[config.mk]
export PLATFORM = ihp-sg13g2
export DESIGN_NAME = work_sender
export DESIGN_NICKNAME = d
export VERILOG_FILES = /design/src/rtl/work_sender.sv
export SDC_FILE = /design/constraint.sdc
export NUM_CORES = 2
export LEC_CHECK = 0
export BUFFER_PORTS_ARGS = -buffer_cell sg13g2_buf_1
export CAP_MARGIN = 5
export CORE_MARGIN = 17
export CORE_UTILIZATION = 58
export DETAILED_ROUTE_END_ITERATION = 16
export HOLD_SLACK_MARGIN = 0.12
export PLACE_DENSITY = 0.83
export SYNTH_ARGS = -nofsm -noshare
export SYNTH_HDL_FRONTEND = slang
export SYNTH_SLANG_ARGS = --single-unit
[constraint.sdc]
create_clock -name clk -period 1.8 [get_ports clk]
set_input_delay 0.54 -clock clk [delete_from_list [all_inputs] [get_ports clk]]
set_output_delay 0.54 -clock clk [all_outputs]
set_load 0.01 [all_outputs]
[src/rtl/work_sender.sv]
// -----------------------------------------------------------------------------
// work_sender
//   Serialises one work packet onto a UART 8N1 line. Byte k of the packet is
//   work[8k+7:8k], sent in order k = 0..PACKET_BYTES-1, LSB first. Frames of
//   one packet follow each other with no idle time between them. After the
//   last stop bit the line idles high for GAP_BITS bit-times before another
//   packet can be accepted.
//
//   Optional feature: define WORK_SENDER_ABORT_EN to add the abort input.
//   An abort while busy sends the line high and jumps to the closing gap,
//   which runs in full and ends without a done pulse. In the default build
//   the port and its logic are absent.
//
// Ports
//   clk         single clock for all logic
//   reset       synchronous, active-high reset
//   work        packet payload, captured only on an accepted load
//   load        single-cycle send request, accepted only while idle
//   abort       cancel the packet in flight (WORK_SENDER_ABORT_EN only)
//   TxD         UART line, idle high
//   busy        high from the cycle after an accepted load to the packet end
//   done        one-cycle pulse on the cycle busy falls after a full packet
//   byte_count  index of the byte on the line, 0 while idle
//
// Handshake: load is a request with no ready; it takes effect only in a cycle
// where busy is low, and any load seen while busy is high is dropped.
// -----------------------------------------------------------------------------
module work_sender #(
  parameter int CLOCK_RATE     = 25000000,
  parameter int UART_BAUD_RATE = 115200,
  parameter int PACKET_BYTES   = 80,
  parameter int GAP_BITS       = 16
) (
  input  logic                      clk,
  input  logic                      reset,
  input  logic [8*PACKET_BYTES-1:0] work,
  input  logic                      load,
`ifdef WORK_SENDER_ABORT_EN
  input  logic                      abort,
`endif
  output logic                      TxD,
  output logic                      busy,
  output logic                      done,
  output logic [6:0]                byte_count
);

  localparam int DIV        = CLOCK_RATE / UART_BAUD_RATE;
  localparam int GAP_CYCLES = GAP_BITS * DIV;
  localparam int TIMER_MAX  = (GAP_CYCLES > DIV) ? GAP_CYCLES : DIV;
  localparam int TW         = $clog2(TIMER_MAX + 1);

  localparam logic [TW-1:0] BIT_LAST  = TW'(DIV - 1);
  localparam logic [TW-1:0] GAP_LAST  = TW'(GAP_CYCLES - 1);
  localparam logic [6:0]    BYTE_LAST = 7'(PACKET_BYTES - 1);

  typedef enum logic [2:0] {
    S_IDLE  = 3'd0,
    S_START = 3'd1,
    S_DATA  = 3'd2,
    S_STOP  = 3'd3,
    S_GAP   = 3'd4
  } state_t;

  state_t                    state;
  state_t                    state_next;
  logic [TW-1:0]             timer;
  logic [2:0]                bit_idx;
  logic [8*PACKET_BYTES-1:0] payload;
  logic                      bit_end;
  logic                      gap_end;
  logic                      accept;
  logic                      force_gap;
  logic                      aborted;
  logic                      next_byte;

  assign bit_end   = (timer == BIT_LAST);
  assign gap_end   = (timer == GAP_LAST);
  assign accept    = (state == S_IDLE) && load;
  assign next_byte = (state == S_STOP) && (state_next == S_START);

`ifdef WORK_SENDER_ABORT_EN
  // Abort only redirects the frame states; a packet already in its gap just
  // finishes the gap. Abort in IDLE does nothing, so a load wins there.
  assign force_gap = abort && ((state == S_START) || (state == S_DATA) ||
                               (state == S_STOP));

  // Remembers that the packet in flight was cancelled so the gap ends quietly.
  always_ff @(posedge clk) begin
    if (reset) begin
      aborted <= 1'b0;
    end else if (accept) begin
      aborted <= 1'b0;
    end else if (abort && (state != S_IDLE)) begin
      aborted <= 1'b1;
    end
  end
`else
  assign force_gap = 1'b0;
  assign aborted   = 1'b0;
`endif

  // State register
  always_ff @(posedge clk) begin
    if (reset) begin
      state <= S_IDLE;
    end else begin
      state <= state_next;
    end
  end

  // Next-state logic
  always_comb begin
    state_next = state;
    case (state)
      S_IDLE:  if (load) state_next = S_START;
      S_START: if (bit_end) state_next = S_DATA;
      S_DATA:  if (bit_end && (bit_idx == 3'd7)) state_next = S_STOP;
      S_STOP:  if (bit_end) state_next = (byte_count == BYTE_LAST) ? S_GAP : S_START;
      S_GAP:   if (gap_end) state_next = S_IDLE;
      default: state_next = S_IDLE;
    endcase
    if (force_gap) state_next = S_GAP;
  end

  // Output decode: the line level follows the state directly.
  always_comb begin
    TxD  = 1'b1;
    busy = (state != S_IDLE);
    case (state)
      S_START: TxD = 1'b0;
      S_DATA:  TxD = payload[bit_idx];
      default: TxD = 1'b1;
    endcase
  end

  // Datapath: bit timer, bit index, payload shifter, byte counter, done.
  always_ff @(posedge clk) begin
    if (reset) begin
      timer      <= '0;
      bit_idx    <= '0;
      payload    <= '0;
      byte_count <= '0;
      done       <= 1'b0;
    end else begin
      // done lands on the first IDLE cycle, the same cycle busy drops.
      done <= (state == S_GAP) && gap_end && !aborted;

      // The timer restarts on every state change and on every data bit
      // boundary, so it never runs past one bit period (or one gap).
      if ((state == S_IDLE) || (state_next != state) ||
          ((state == S_DATA) && bit_end)) begin
        timer <= '0;
      end else begin
        timer <= timer + TW'(1);
      end

      if (accept) begin
        bit_idx <= '0;
      end else if ((state == S_DATA) && bit_end) begin
        bit_idx <= bit_idx + 3'd1;
      end

      // The current byte is always payload[7:0]; shift in the next one as
      // the stop bit hands over to the following start bit.
      if (accept) begin
        payload <= work;
      end else if (next_byte) begin
        payload <= payload >> 8;
      end

      if (state_next == S_IDLE) begin
        byte_count <= '0;
      end else if (next_byte) begin
        byte_count <= byte_count + 7'd1;
      end
    end
  end

endmodule

# Word level (Yosys, flattened, before mapping)
# Index checks and enable logic that the tools add are counted.
# totals
output_inout_bits,10
regBits,666
in_bits,643
word_cells,46
# op_classes
n_mux,12
magnitude_cmp,1
n_reduce_logical,14
n_eq_ne,10
addsub,3
# ops
cell,count
640-bit two-way mux,2
3-bit two-way mux,6
3-bit one-hot mux with 5 select lines,1
"12-bit by 1-bit adder with 12-bit output, second input constant",1
"12-bit equality test, second input constant",1
"12-bit by 8-bit equality test with 1-bit output, second input constant",1
"3-bit by 11-bit less-than comparator with 1-bit output, second input constant",1
"7-bit by 1-bit adder with 7-bit output, second input constant",1
"7-bit equality test, second input constant",1
"3-bit by 1-bit equality test with 1-bit output, second input constant",2
"3-bit by 2-bit equality test with 1-bit output, second input constant",2
"3-bit equality test, second input constant",2
3-bit logical NOT,2
2-bit OR reduction,3
1-bit logical AND,5
"3-bit by 1-bit adder with 3-bit output, second input constant",1
1-bit binary-select mux with 3-bit select,1
3-bit inequality test,1
3-bit nonzero test,1
1-bit logical OR,2
1-bit one-hot mux with 2 select lines,1
2-bit nonzero test,1
1-bit two-way mux,1

# Logic depth before layout (Yosys ltp)
# logic_depth
depth_word,8
ltp_mapped,12
depth_no_buf,6

# Least setup slack after synthesis
# No wires, ideal clock.
# synth_timing
path_kind,register to register
start,register timer[7]
end,register payload[525]
setup_slack_ns,0.348
setup_time_ns,0.132
stages_incl_launch_ff,13
arrival_time_ns,1.320
t_required_ns,1.668
path_buffers,6
synth_period_minus_slack_ns,1.452
path_cell_list,dfrbpq_1 -> buf_8 -> and2_2 -> nand4_1 -> buf_4 -> nor2_2 -> nand4_1 -> buf_4 -> buf_16 -> buf_16 -> buf_16 -> mux2_1 -> a21oi_2
# synth_via
elab_chain_len,7
elab_cells_between_ends,11
classes_between,eq/ne (3); mux (5); reduce/logical (3)
# synth_lines
element,line_no,rtl
start: declaration,66,logic [TW-1:0] timer;
start signal: assignment,154,timer <= timer + TW'(1);
12-bit by 8-bit equality test with 1-bit output,76,assign bit_end = (timer == BIT_LAST);
1-bit logical AND,117,S_DATA: if (bit_end && (bit_idx == 3'd7)) state_next = S_STOP;
3-bit two-way mux,117,
3-bit one-hot mux with 5 select lines *,114,case (state)
3-bit by 1-bit equality test with 1-bit output *,79,assign next_byte = (state == S_STOP) && (state_next == S_START);
1-bit logical AND *,79,
2-bit nonzero test (no source line) *,--,
end signal: assignment,166,payload <= work;
end signal: assignment,168,payload <= payload >> 8;
end: declaration,68,logic [8*PACKET_BYTES-1:0] payload;
# Mark *: on every way between the ends. The rest lies on a longest branch, timed or not.
# A chain may end at the register's enable or synchronous reset.

# Worst setup path in the final report
# layout_timing
start,register bit_idx[0]
end,output port TxD
# layout_via
elab_chain_len,3
# layout_lines
element,line_no,rtl
start: declaration,67,logic [2:0] bit_idx;
start signal: assignment,160,bit_idx <= bit_idx + 3'd1;
1-bit binary-select mux with 3-bit select,131,S_DATA: TxD = payload[bit_idx];
1-bit two-way mux (implied by the code),131,
1-bit one-hot mux with 2 select lines,129,case (state)
end: declaration,41,"output logic TxD,"
# No other way between the ends. The select of a mux whose other input is x is not followed.

==> impl_metrics.ini <==
[run_status]
outcome = complete, but fails checks
violations = max-fanout violations, negative setup slack

[cells_and_area]
finalInstanceArea_mm2 = 0.0838
n_antenna_cell = 0
multi_input_area_mm2 = 0.0274
layout_commonest_cell = buf_1
syn_to_final_growth_pct = 22.4
fillers = 4848
final_nets = 5973
drive_gt1_share_pct = 16.3
stdcell_count = 5341
layout_common_cells = buf_1, tiehi, dfrbpq_1
seqCellArea_mm2 = 0.0326

[sta]
fanout_violations = 1
tightest_slew_ps = 296
slew-limit-headroom_pct = 88.2
slew_violations = 0
min_period_ps = 1850
finalSetupViolations = 1
setup_ws_ps = -48.7
period_share_pct = 103
finClkSkew_ps = 39.2
hold_violations = 0
final.setup.tns_ps = -48.7
fmax_mhz = 541
grt_setup_unrepaired = true

[clock_tree]
cts_tree = built
cts_max_level = 4
numCtsBuffers = 101
cts_max_path_buffers = 3
cts_sinks = 666
clock_latency_ps = 360
clockRootBuffer = buf_16
clk_pin_slew_ps = 30

[route]
ant_nets = 0
wl_per_cell_um = 28.3
vias = 29400
metal4_wirelength_um = 5230
drt-metal2-wl_um = 79200
drt_iter0_drc = 1754
drt_pass1_iterations = 5
drt-total-wl_um = 151000
drcViolationCount = 0
route.metal3.wl_um = 66500
dr.max_layer_used = Metal5
viasPerCell = 5.51

[critical_path]
cp_data_arrival_time_ps = 1310
crit_end = TxD
path_delay_family = multiplexers
ff2ff_setup_slack_ps = 70
cp.depth = 5
critPathRequiredTime_ps = 1260
r2r_cells = 9
path_cells = mux4_1, a21oi_2, nand3b_1, a21o_2, buf_8
crit_type = reg2out
r2r_start = byte_count[2]$_SDFFE_PP0P_
start_kind = flop
worst_path_largest_cell_delay_ps = 270
worst_setup_path_end_kind = output port
startpoint = bit_idx[0]$_SDFFE_PP0P_
critPathBufInv = 1
slowest_stage = mux4_1
timing.rr.end = payload[57]$_SDFFE_PP0P_
cp_max_fo = 3

[floorplan]
core_mm2 = 0.117
rows = 90
dieHeight_um = 378
ios = 653
tapCellCount = 0
die_w_um = 378
die_area_mm2 = 0.143
initial_core_util_pct = 58.7

[pwr]
p_leak_nw = 2740
power.density_mw_per_mm2 = 471
vdd_drop_max_mv = 12.8
finalPower_mw = 39.5

[global_routing]
grt_pass1_wl_um = 224000
overflow = 0
grt_start_max_net_pins = 17
track_usage_pct = 13.4
antenna_found_initial = 0
first_global_vias = 30700

[synthesis]
synthCells = 3663
yosysUniqueCellTypes = 34
synth_area_mm2 = 0.0685
synth_ff_type = dfrbpq_1
ys_seq_area_share_pct = 47.6
yosysWarnings = 1
synth-seq-cells = 666
synth.avg_cell_area_um2 = 18.7

[place]
finalWeightedCongestion = 0.619
place_inst = 5215
post-place-ws_ps = -108
dpl-instance-area_mm2 = 0.0784
port_buffers = 652
hpwl_um = 121000

[worst_hold_path]
min-delay-path-class = reg2reg

[job]
maxCapViolCount = 0
-- per-layer routing --
| metal | GRT usage (%) | vias to the layer above |
|---|---|---|
| Metal1 | - | 15600 |
| Metal2 | 32.9 | 13200 |
| Metal3 | 21.3 | 720 |
| Metal4 | 0.484 | 2 |
| Metal5 | 0 | - |
-- metrics by stage --
stage / utilization (%) / hold WS [ps]
floorplan: - / 282
global placement: 67.1 / 290
detailed placement: 67.1 / 300
CTS: 71.6 / 292
global route: 71.8 / 215
finish: 71.8 / 315
-- registers in the layout (all words and copies together) (netlist names) --
name	count
bit_idx	3
payload	640
done	1
timer	12
state	3
byte_count	7
-- worst min path at each step --
stage                                    from                        end  slack, ps  cells after the start
CTS                                 work[633]  payload[633]$_SDFFE_PP0P_        290                      3
finish              payload[635]$_SDFFE_PP0P_  payload[635]$_SDFFE_PP0P_        310                      2
global placement    payload[637]$_SDFFE_PP0P_  payload[637]$_SDFFE_PP0P_        290                      2
floorplan           payload[632]$_SDFFE_PP0P_  payload[632]$_SDFFE_PP0P_        280                      2
detailed placement  payload[638]$_SDFFE_PP0P_  payload[638]$_SDFFE_PP0P_        300                      2
global route                        work[157]  payload[157]$_SDFFE_PP0P_        210                      3
-- cells by family (layout without fill, tap and decap cells) --
group,after synthesis,in the layout,share of synthesized area [%]
XOR/XNOR,20,20,0.424
AO/OA/AOI/OAI,1283,1283,21.3
flip-flops,666,666,47.6
multiplexers,634,634,16.9
AND/OR/NAND/NOR,100,100,1.36
buffers and inverters,959,1972,12.4
other,1,666,0.0106
-- synth_stat cells (2+ instances only) --
cell type | count | area share, %
nor2_1 | 22 | 0.23
nand3_1 | 16 | 0.21
nand4_1 | 10 | 0.16
o21ai_1 | 636 | 8.4
and4_1 | 4 | 0.085
xnor2_1 | 8 | 0.17
buf_16 | 63 | 4.2
a21o_1 | 2 | 0.037
dfrbpq_1 | 666 | 48
nor2b_1 | 3 | 0.040
and3_1 | 3 | 0.056
nor2_2 | 4 | 0.064
nand2_1 | 15 | 0.16
buf_8 | 14 | 0.48
nor3_1 | 7 | 0.093
nand3b_1 | 2 | 0.037
and2_1 | 5 | 0.066
a21oi_1 | 104 | 1.4
or4_1 | 2 | 0.042
a21oi_2 | 541 | 11
nand2b_1 | 2 | 0.026
mux2_1 | 632 | 17
buf_4 | 6 | 0.13
xor2_1 | 12 | 0.25
buf_2 | 18 | 0.24
inv_1 | 644 | 5.1
buf_1 | 214 | 2.3
mux4_1 | 2 | 0.11
-- worst min-delay path, delay by kind of cell (launching register included) --
family,cells,cell delay (ps)
AO/OA/AOI/OAI,1,70
flip-flops,1,170
AND/OR/NAND/NOR,1,40
-- where the power goes --
part,switching (mW),internal [mW],total (mW)
Combinational,2.47,1.54,4.01
Clock,4.58,9.18,13.8
Sequential,0.200,21.5,21.7
Total,7.25,32.2,39.5
-- final cells by class --
type,count,area share [%]
clock buffers,114,6.17
multi-input cells,2037,32.6
inverters,644,4.18
repair buffers,1214,12.3
flip-flops and latches,666,38.9
tie cells,666,5.76
-- repair_timing --
item	4_1_cts	5_1_grt
pin swaps	4	7
setup endpoints to repair	168	245
hold buffers	0	0
setup buffers	3	9
gates resized for setup	6	45
No activity file was read; power rests on OpenSTA's default activity.
